### src/rtl/lab1_sys_buttons_ctrl.sv
// Debounced push-button PIO with an Avalon-MM slave: data, raw, irqmask and edgecapture registers.
// Define LAB1_SYS_BUTTONS_DEBOUNCE_EN to build the per-bit debounce counters.

module lab1_sys_buttons_lane #(
  parameter int unsigned DEBOUNCE_CYCLES = 50000
) (
  input  logic clk,
  input  logic reset_n,
  input  logic pin_i,
  output logic sync_o,
  output logic db_o,
  output logic fall_o
);
  logic s1_q, s2_q, db_q, db_d;

  if (DEBOUNCE_CYCLES < 2) begin : g_bad_cycles
    $error("DEBOUNCE_CYCLES must be >= 2");
  end

  always_ff @(posedge clk) begin
    if (!reset_n) begin
      s1_q <= 1'b1;
      s2_q <= 1'b1;
      db_q <= 1'b1;
    end else begin
      s1_q <= pin_i;
      s2_q <= s1_q;
      db_q <= db_d;
    end
  end

`ifdef LAB1_SYS_BUTTONS_DEBOUNCE_EN
  localparam int unsigned CW = $clog2(DEBOUNCE_CYCLES);
  localparam logic [CW-1:0] LAST = CW'(DEBOUNCE_CYCLES - 1);
  logic [CW-1:0] cnt_q, cnt_d;

  // Any cycle where the synced level agrees with the accepted one restarts the count.
  always_comb begin
    cnt_d = '0;
    db_d  = db_q;
    if (s2_q != db_q) begin
      if (cnt_q == LAST) db_d  = s2_q;
      else               cnt_d = cnt_q + 1'b1;
    end
  end

  always_ff @(posedge clk) begin
    if (!reset_n) cnt_q <= '0;
    else          cnt_q <= cnt_d;
  end
`else
  assign db_d = s2_q;
`endif

  assign sync_o = s2_q;
  assign db_o   = db_q;
  assign fall_o = db_q & ~db_d;
endmodule

module lab1_sys_buttons_ctrl #(
  parameter int unsigned WIDTH           = 5,
  parameter int unsigned DEBOUNCE_CYCLES = 50000
) (
  input  logic             clk,
  input  logic             reset_n,
  input  logic [1:0]       address,
  input  logic             chipselect,
  input  logic             read,
  input  logic             write,
  input  logic [31:0]      writedata,
  output logic [31:0]      readdata,
  input  logic [WIDTH-1:0] in_port,
  output logic             irq
);
  logic [WIDTH-1:0] sync, db, fall;
  logic [WIDTH-1:0] mask_q, ec_q, ec_d;
  logic [31:0]      rdata_q, rd_mux;
  logic             irq_q, rd_en, wr_en;

  for (genvar i = 0; i < int'(WIDTH); i++) begin : g_lane
    lab1_sys_buttons_lane #(.DEBOUNCE_CYCLES(DEBOUNCE_CYCLES)) u_lane (
      .clk    (clk),
      .reset_n(reset_n),
      .pin_i  (in_port[i]),
      .sync_o (sync[i]),
      .db_o   (db[i]),
      .fall_o (fall[i])
    );
  end

  // A simultaneous read and write is dropped as a whole.
  assign rd_en = chipselect & read & ~write;
  assign wr_en = chipselect & write & ~read;

  always_comb begin
    rd_mux = '0;
    case (address)
      2'd0: rd_mux[WIDTH-1:0] = db;
      2'd1: rd_mux[WIDTH-1:0] = sync;
      2'd2: rd_mux[WIDTH-1:0] = mask_q;
      default: rd_mux[WIDTH-1:0] = ec_q;
    endcase
  end

  // Press is OR-ed in after the clear so it wins a same-cycle collision.
  always_comb begin
    ec_d = ec_q;
    if (wr_en && address == 2'd3) ec_d = ec_q & ~writedata[WIDTH-1:0];
    ec_d = ec_d | fall;
  end

  always_ff @(posedge clk) begin
    if (!reset_n) begin
      mask_q  <= '0;
      ec_q    <= '0;
      rdata_q <= '0;
      irq_q   <= 1'b0;
    end else begin
      ec_q  <= ec_d;
      irq_q <= |(ec_q & mask_q);
      if (wr_en && address == 2'd2) mask_q <= writedata[WIDTH-1:0];
      if (rd_en) rdata_q <= rd_mux;
    end
  end

  assign readdata = rdata_q;
  assign irq      = irq_q;
endmodule

### config.mk
export PLATFORM = ihp-sg13g2
export DESIGN_NAME = lab1_sys_buttons_ctrl
export DESIGN_NICKNAME = d
export VERILOG_FILES = /design/src/rtl/lab1_sys_buttons_ctrl.sv
export SDC_FILE = /design/constraint.sdc
export NUM_CORES = 1
export LEC_CHECK = 0
export ABC_CLOCK_PERIOD_IN_PS = 1000
export BUFFER_PORTS_ARGS = -buffer_cell sg13g2_buf_2
export CAP_MARGIN = 5
export CORE_UTILIZATION = 30
export DETAILED_ROUTE_END_ITERATION = 8
export PLACE_DENSITY = 0.65
export SETUP_SLACK_MARGIN = 0.4
export SYNTH_ARGS = -nofsm -noshare
export SYNTH_HDL_FRONTEND = slang
export SYNTH_SLANG_ARGS = --single-unit
### constraint.sdc
create_clock -name clk -period 1 [get_ports clk]
set_clock_uncertainty 0.2 [all_clocks]
set_input_delay 0.25 -clock clk [delete_from_list [all_inputs] [get_ports clk]]
set_output_delay 0.25 -clock clk [all_outputs]
set_load 0.02 [all_outputs]
# [Word level (Yosys, flattened, before mapping)]
# Index checks and enable logic that the tools add are counted.
[word_totals] ff_bits=31 latch_bits=0 ram_bits=0 rom_bits=0 input_bits=44 out_inout_bits=33 word_cells=48 mem_count=0
[op_classes] n_addsub=0 multipliers=0 div_mod_pow=0 n_lt_le_gt_ge=0 n_eq_ne=3 shifts=0 muxes=2 n_bitwise=20 n_reduce_logical=4
[ops] op="$pmux W5 S3" count=1
[ops] op="$and A5 B5 Y5" count=2
[ops] op="$and A1 B1 Y1" count=9
[ops] op="$not A1 Y1" count=7
[ops] op="$mux W5" count=1
[ops] op="$not A5 Y5" count=1
[ops] op="$or A5 B5 Y5" count=1
[ops] op="$reduce_or A5 Y1" count=1
[ops] op="$eq A2 B2 Y1 const B" count=2
[ops] op="$eq A2 B1 Y1 const B" count=1
[ops] op="$logic_and A1 B1 Y1" count=2
[ops] op="$logic_not A2 Y1" count=1

# [Depth between registers and ports, before layout]
# Gate-level depths: netlist of the first run.
[logic_depth] word_depth=5 ltp_mapped=5 mapped_depth_nobuf=4

# [Cells and area by module]
# From an unflattened synthesis of the first run, not the netlist that was laid out.
[unflattened] hier_cells=155 area_unflattened_um2=2725.2
[modules_own_cells] module="lab1_sys_buttons_ctrl" n_inst=1 cells_per_inst=115 area_each_um2=1754.5 seq_area_each_um2=783.8
[modules_own_cells] module="lab1_sys_buttons_lane" n_inst=5 cells_per_inst=8 area_each_um2=194.1 seq_area_each_um2=147.0

# [Worst setup path before layout of the first run]
# OpenSTA, ideal clock, no wires.
[synth_path] path_kind="input to register" from="input port address[1]" to="register mask_q[0]" setup_ns=0.126 arrival_time_ns=0.764 setup_slack_ns=-0.090 cell_stages=5 path_buffers=1 cell_sequence="buf_8 > nand2_2 > nor4_2 > nand2b_1 > a21oi_1"
[synth_via] elab_chain_cells=2
[synth_lines] element="start, declared" line="66" rtl="input logic [1:0] address,"
[synth_lines] element="$eq A2 B2 Y1" line="121" rtl="if (wr_en && address == 2'd2) mask_q <= writedata[WIDTH-1:0];"
[synth_lines] element="$logic_and A1 B1 Y1" line="121"
[synth_lines] element="end signal, assigned" line="121"
[synth_lines] element="end, declared" line="76" rtl="logic [WIDTH-1:0] mask_q, ec_q, ec_d;"
# Every way passes these cells.
# A chain may end at the register's enable or synchronous reset.

# [Final worst setup path of the first run]
[layout_path] from="register rdata_q[4] (netlist: readdata[4])" to="output port readdata[4]"
[layout_rtl] element="start, declared" line="77" rtl="logic [31:0] rdata_q, rd_mux;"
[layout_rtl] element="start signal, assigned" line="122" rtl="if (rd_en) rdata_q <= rd_mux;"
[layout_rtl] element="end, declared" line="71" rtl="output logic [31:0] readdata,"
# No word-level cell between the ends.

==> flow_summary.ini, run 1 <==
[status]
outcome = complete, but fails checks
violations = negative hold slack

[timing]
tns_ns = 0
drv_fanout = 0
setup_slack_ns = 0.05941
fin_crit_ns = 0.9406
hold_slack_ns = -0.01862
rsz0062_at_grt = true
worst_pin_slew_ns = 0.1649
slew_headroom = 0.9342
hold_viol = 5
period_share = 0.9406
setup_violations = 0
slew_viol_final = 0
fmax_ghz = 1.063

[yosys]
yosysWarnings = 1
synth_top_area_share = 0.5713
post-synth-top-area-cell = dfrbpq_1
netlist_area_um2 = 2658
ys_ff_latch = 31
synth_ff_type = dfrbpq_1
syn_avg_cell_area_um2 = 18.08
syn_inst = 147
synth_most_common_cell = dfrbpq_1
netlist_top_cells_area = dfrbpq_1 (57%), nand2b_1 (8.5%), buf_1 (8.2%)
ys_top_cells_by_count = dfrbpq_1 (31), buf_1 (30), nand2b_1 (25), a21oi_1 (11)
synth_cell_types = 21
synth.yosys.seq_area_share = 0.5713

[routing]
wl_per_cell_um = 20.10
wl_metal2_um = 2691
dr.pass1.iters = 4
drtIter0Drc = 28
drt-vias-per-instance = 4.536
metal3WireLength_um = 1920
wl_metal4_um = 66
num_vias = 1057
drt_wl_total_um = 4684
drc = 0
drtAntennaViolNets = 0

[critical_path]
crit_type = reg -> out
path_cells = buf_8
r2r_start = ec_q[2]
slowest_delay_ns = 0.20
reg2reg_depth = 3
cpMaxStageDelayCell = dfrbpq_2
startpoint = readdata[4]
crit_end = readdata[4]
cp_max_fo = 2
critPathRequiredTime_ns = 0.55
crit_cells = 1
arrival_ns = 0.49
rrSetupSlack_ns = 0.17
end_kind = output port
path_buf_inv = 1
crit_family = flip-flops
worstSetupStartpointType = register
r2r_end = readdata[2]

[finish]
area_growth_pct = 39.66
insertedDiodeCount = 0
final_nets = 272
drive_above_1_share = 0.3004

[cts]
tritoncts = done
cts_buffer_depth = 2
htree_levels = 3
clk_pin_slew_worst_paths_ns = 0.04
cts_made_buffers = 9
clk_latency_ns = 0.22
root_buffer = buf_4
cts.sinks = 31

[min_path]
hold-path-cell-count = 2
hold_start = in_port[3]
hold_path_class = in -> reg

[global_routing]
overflow = 0
grt_pass1_wl_um = 7300
antenna_found_initial = 0
grt_usage = 0.04164
grt_pass1_vias = 1152
grt_max_degree = 9

[die]
die_y_um = 129.1
core_um2 = 8491
num_rows = 24
die-area_um2 = 16670
pin_count = 77
tapCellCount = 0
start_util = 0.3130
die_w_um = 129.1

[power_and_ir_drop]
leakage_nw = 322.7
total_power_mw = 2.640
p_per_area_nw_per_um2 = 711.3
irDropWorstVdd_v = 0.004511

[placed_design]
gp_routability_congestion = 0.5121
io_buffers = 22
dp_slack_ns = -0.1325
dp_hpwl_um = 3482

[run]
drv_cap = 0
[layout by cell type, fill, tap and decap left out, types with 10 or more instances in the layout]
cell type and count:
tielo 27, o21ai_1 10, dfrbpq_1 11, nand2b_1 25, buf_1 23, buf_8 13, a21oi_1 10, dfrbpq_2 20
buf_2 15, tiehi 31
[worst min-delay path by stage]
| stage | endpoint | slack, ns |
|---|---|---|
| 6_report | g_lane[3].u_lane.s1_q | -0.02 |
| 5_1_grt | g_lane[3].u_lane.s1_q | -0.04 |
| 4_1_cts | g_lane[3].u_lane.s1_q | -0.03 |
| 3_5_place_dp | g_lane[2].u_lane.sync_o | 0.06 |
| 3_3_place_gp | g_lane[2].u_lane.sync_o | 0.05 |
| 2_1_floorplan | g_lane[3].u_lane.sync_o | 0.05 |
[power breakdown]
group	internal (mW)	total (mW)	switching, mW
sequential	1.67	1.69	0.0148
clock	0.399	0.709	0.310
combinational	0.120	0.243	0.123
[layer usage]
metal   global-route usage  part of all wire  vias up
Metal1                   -                 -      599
Metal2              0.1060              0.57      436
Metal3             0.06534              0.41       20
Metal4                   0             0.014        2
Metal5                   0            0.0011        -
[through the flow]
step	utilization	hold WS, ns	cell area [µm²]	cells
6_report	0.4372	-0.01862	3712	233
5_1_grt	0.4372	-0.03504	3712	233
3_5_place_dp	0.3714	0.05891	3153	206
4_1_cts	0.4303	-0.02567	3654	231
3_3_place_gp	0.3714	0.05377	3153	206
2_1_floorplan	-	0.05243	3208	203
[cell type report]
type                       count  area, µm²
clock buffer                  15      174.2
sequential                    31       1555
fill                         518       4779
clock inverter                 1      5.443
multi-input combinational     74      847.3
timing repair buffer          47      656.8
tie                           58      420.9
inverter                       7      52.62
[cell families (layout without fill, tap and decap cells)]
kind of cell | count (synthesis) | after routing | share of synthesized area
muxes | 5 | 5 | 0.07167
and+or+nand+nor | 46 | 46 | 0.1577
buffers and inverters | 40 | 70 | 0.1126
AOI/OAI and AO/OA | 23 | 23 | 0.08122
DFF | 31 | 31 | 0.5713
other | 2 | 58 | 0.005461
[repair_timing]
action / CTS / global route
setup endpoints to repair: 34 / 26
setup buffers: 9 / 2
pin swaps: 10 / 12
resized for setup: 29 / 12
endpoints found under the hold margin: 7 / 6
[sequential cells by signal (all words and copies together), names as in the netlist]
signal and flops:
g_lane.u_lane.db_o 5, ec_q 5, readdata 5, irq 1
g_lane.u_lane.sync_o 5, g_lane.u_lane.s1_q 5, mask_q 5
No activity file was read; power rests on OpenSTA's default activity.
==> run 2, diff against run 1 <==
Settings changed: CORE_UTILIZATION 30 to 43, PLACE_DENSITY 0.65 to 0.86.
==> flow_summary.ini, run 2 (synthesized netlist as in run 1, its figures left out) <==
[status]
outcome = complete, but fails checks
violations = negative hold slack

[cts]
tritoncts = done
cts_buffer_depth = 2
clk_pin_slew_worst_paths_ns = 0.04
htree_levels = 3
clk_latency_ns = 0.22
cts_made_buffers = 9
root_buffer = buf_4
cts.sinks = 31

[finish]
multi_input_area_um2 = 852.8
stdcell_area_um2 = 3710
regArea_um2 = 1555
final_cell_mix = tiehi (31), tielo (27), nand2b_1 (25)
final_nets = 269
drive_above_1_share = 0.3100
fillCellCount = 289
stdcell_count = 229
insertedDiodeCount = 0
final_common_cell = tiehi
area_growth_pct = 39.59

[timing]
fmax_ghz = 1.056
slew_headroom = 0.9183
period_share = 0.9466
setup_violations = 0
hold_viol = 6
drv_fanout = 0
hold_slack_ns = -0.03071
slew_viol_final = 0
rsz0062_at_grt = true
fin_crit_ns = 0.9466
worst_pin_slew_ns = 0.2049

[die]
tapCellCount = 0
pin_count = 77
die_w_um = 113.6
die_y_um = 113.6
core_um2 = 5915
start_util = 0.4494
die-area_um2 = 12910
num_rows = 20

[power_and_ir_drop]
p_sw_uw = 442.3
seqPwrFrac = 0.643
p_clk_frac = 0.263
combPwrFrac = 0.094
switching_share = 0.1685
p_int_mw = 2.183
leakage_nw = 167.1
p_per_area_nw_per_um2 = 707.7
irDropWorstVdd_v = 0.005322
total_power_mw = 2.626

[global_routing]
grt_usage = 0.05243
grt_max_degree = 9
antenna_found_initial = 0
grt_pass1_wl_um = 7077
overflow = 0
grt_pass1_vias = 1116

[critical_path]
end_kind = output port
path_cells = buf_8
path_buf_inv = 1
worstSetupStartpointType = register
arrival_ns = 0.50
critPathRequiredTime_ns = 0.55
cp_max_fo = 2
crit_type = reg -> out
crit_family = flip-flops
slowest_delay_ns = 0.20
cpMaxStageDelayCell = dfrbpq_2

[routing]
metal3WireLength_um = 1791
drt_wl_total_um = 4766
drc = 0
dr.pass1.iters = 3
drtAntennaViolNets = 0
drt-vias-per-instance = 4.515
drtIter0Drc = 47
wl_metal4_um = 85
wl_per_cell_um = 20.81
num_vias = 1034
wl_metal2_um = 2889

[placed_design]
dp.cells = 206
place_area_um2 = 3150
gp_routability_congestion = 0.5222
io_buffers = 22
dp_hpwl_um = 3456

[min_path]
hold_path_class = in -> reg

[run]
drv_cap = 0
-- run 2: worst paths after layout --
kind	startpoint	end	slack (ns)	cells after the start
worst max-delay path	readdata[0]	readdata[0]	0.05	1
worst min-delay path	reset_n	g_lane[3].u_lane.sync_o	-0.03	2
worst max register to register	ec_q[0]	irq	0.13	3
worst min register to register	g_lane[0].u_lane.s1_q	g_lane[0].u_lane.sync_o	0.07	1
-- run 2: what timing repair did --
action                                  in CTS  in global routing
pin swaps                                   12                 10
gates resized for setup                     34                 11
endpoints found under the setup margin      34                 28
gates cloned                                 0                  0
setup buffers                                5                  3
endpoints found under the hold margin        7                  7
-- run 2: power by group through the flow --
stage	registers [mW]	logic [mW]	clock network, mW
floorplan	1.70	0.174	0
global placement	1.69	0.182	0
detailed placement	1.70	0.185	0
CTS	1.69	0.230	0.711
global route	1.69	0.266	0.759
finish	1.69	0.246	0.690
-- run 2: routing by layer --
layer | global-route usage | vias to the layer above | share of wire
Metal4 | 0.002626 | 0 | 0.018
Metal5 | 0 | - | 0
Metal1 | - | 588 | -
Metal3 | 0.07479 | 14 | 0.38
Metal2 | 0.1407 | 432 | 0.61
-- run 2: stage by stage --
| step | setup TNS, ns | util | worst slack (ns) |
|---|---|---|---|
| final | 0 | 0.6273 | 0.05344 |
| after global routing | 0 | 0.6273 | 0.02047 |
| after CTS | 0 | 0.6166 | 0.04832 |
| after detailed placement | -1.243 | 0.5325 | -0.1241 |
| after global placement | -1.112 | 0.5325 | -0.09184 |
| after floorplan | -0.5543 | - | -0.07768 |
-- run 2: cell type report --
| type | count | area share |
|---|---|---|
| sequential | 31 | 0.4191 |
| multi-input combinational | 74 | 0.2298 |
| timing repair buffer | 44 | 0.1765 |
| tie | 58 | 0.1134 |
| clock buffer | 14 | 0.04499 |
| inverter | 7 | 0.01467 |
| clock inverter | 1 | 0.001467 |
==> run 3, diff against run 2 <==
Settings changed: CORE_UTILIZATION 43 to 44, CTS_BUF_LIST from default to sg13g2_buf_2, PLACE_DENSITY 0.86 to 0.87.
==> flow_summary.ini, run 3 (synthesized netlist as in run 1, its figures left out) <==
[min_path]
hold_start = reset_n
hold-path-cell-count = 2
hold_path_class = in -> reg
hold-path-endpoint = g_lane[2].u_lane.db_o

[finish]
final_cell_mix = tiehi (31), tielo (27), buf_2 (27)
final_common_cell = tiehi
final_nets = 276
fillCellCount = 284
insertedDiodeCount = 0
area_growth_pct = 39.18
drive_above_1_share = 0.3220
stdcell_area_um2 = 3700

[timing]
setup_violations = 0
fmax_ghz = 1.037
worst_pin_slew_ns = 0.1758
slew_headroom = 0.9299
fin_crit_ns = 0.9644
rsz0062_at_grt = true
hold_viol = 11
slew_viol_final = 0
drv_fanout = 0
hold_slack_ns = -0.05523
tns_ns = 0
setup_slack_ns = 0.03565
period_share = 0.9644

[critical_path]
crit_family = flip-flops
path_buf_inv = 1
path_cells = buf_8
cpMaxStageDelayCell = dfrbpq_2
r2r_end = irq
rrSetupSlack_ns = 0.17
reg2reg_depth = 2
worstSetupStartpointType = register
end_kind = output port
crit_type = reg -> out
startpoint = readdata[2]
slowest_delay_ns = 0.20
critPathRequiredTime_ns = 0.55
arrival_ns = 0.51
r2r_start = mask_q[3]
cp_max_fo = 2

[die]
pin_count = 77
num_rows = 20
die_y_um = 112.7
core_um2 = 5842
die-area_um2 = 12710
die_w_um = 112.7
tapCellCount = 0
start_util = 0.4550

[cts]
clk_pin_slew_worst_paths_ns = 0.05
cts_buffer_depth = 2
cts_made_buffers = 9
cts.sinks = 31
tritoncts = done
htree_levels = 3
clk_latency_ns = 0.24
root_buffer = buf_2

[global_routing]
overflow = 0
grt_pass1_vias = 1176
antenna_found_initial = 0
grt_max_degree = 9
grt_usage = 0.05664
grt_pass1_wl_um = 7452

[power_and_ir_drop]
total_power_mw = 2.480
leakage_nw = 161.8
p_per_area_nw_per_um2 = 670.5
irDropWorstVdd_v = 0.01031

[placed_design]
dp_hpwl_um = 3396
place_area_um2 = 3177
gp_routability_congestion = 0.4926
io_buffers = 22
dp_slack_ns = -0.1159

[routing]
drtIter0Drc = 107
num_vias = 1070
dr.pass1.iters = 4
drtAntennaViolNets = 0
wl_per_cell_um = 19.93
drt-vias-per-instance = 4.534
drt_wl_total_um = 4703
drc = 0

[status]
violations = negative hold slack
outcome = complete, but fails checks

[run]
drv_cap = 0
==> run 3: cell count changes in the layout (fill, tap and decap cells not counted) <==
cell / change
buf_1: +3
buf_8: +1
buf_4: -9
inv_1: -1
inv_2: +1
buf_2: +13
buf_16: -1
==> run 3: worst reg2reg max path: stages, from the launching register on <==
cell and delay [ns]:
dfrbpq_2 0.20, a221oi_1 0.20, a21oi_1 0.10
==> run 3: cell type report <==
type                    count  area, µm²  area share
inverters                   7      56.25     0.01520
flip-flops and latches     31       1555      0.4203
repair buffers             51      682.2      0.1844
clock buffers              14      127.0     0.03433
tie cells                  58      420.9      0.1138
clock inverters             1      5.443    0.001471
multi-input cells          74      852.8      0.2305
==> run 3: routing by layer <==
metal / vias to the layer above / wire length [µm] / share of wire / global-route usage
Metal3: 27 / 1888 / 0.40 / 0.08259
Metal2: 440 / 2620 / 0.56 / 0.1455
Metal4: 0 / 194 / 0.041 / 0.007257
Metal5: - / 0 / 0 / 0
Metal1: 603 / - / - / -
==> run 3: what timing repair did <==
| action | in CTS | in global routing |
|---|---|---|
| pin swaps | 15 | 9 |
| gates resized for setup | 30 | 8 |
| setup endpoints to repair | 30 | 24 |
| gates cloned | 0 | 0 |
| hold endpoints to repair | 12 | 12 |
| setup buffers | 13 | 3 |
==> run 3: worst max path at each step <==
stage	end	slack, ns	cells past startpoint
final	readdata[2]	0.04	1
after global routing	readdata[3]	-0.03	1
after CTS	readdata[4]	0.03	1
after detailed placement	mask_q[0]	-0.12	6
after global placement	mask_q[0]	-0.09	6
after floorplan	mask_q[0]	-0.08	5
==> run 3: where the power goes <==
part	internal (mW)	total (mW)	switching, mW
combinational	0.121	0.247	0.126
clock	0.273	0.551	0.277
sequential	1.67	1.68	0.0147
total	2.06	2.48	0.418
==> run 3: metrics by stage <==
step           cells  utilization
6_report         236       0.6332
5_1_grt          236       0.6332
4_1_cts          233       0.6242
3_5_place_dp     205       0.5438
3_3_place_gp     205       0.5438
2_1_floorplan    203            -
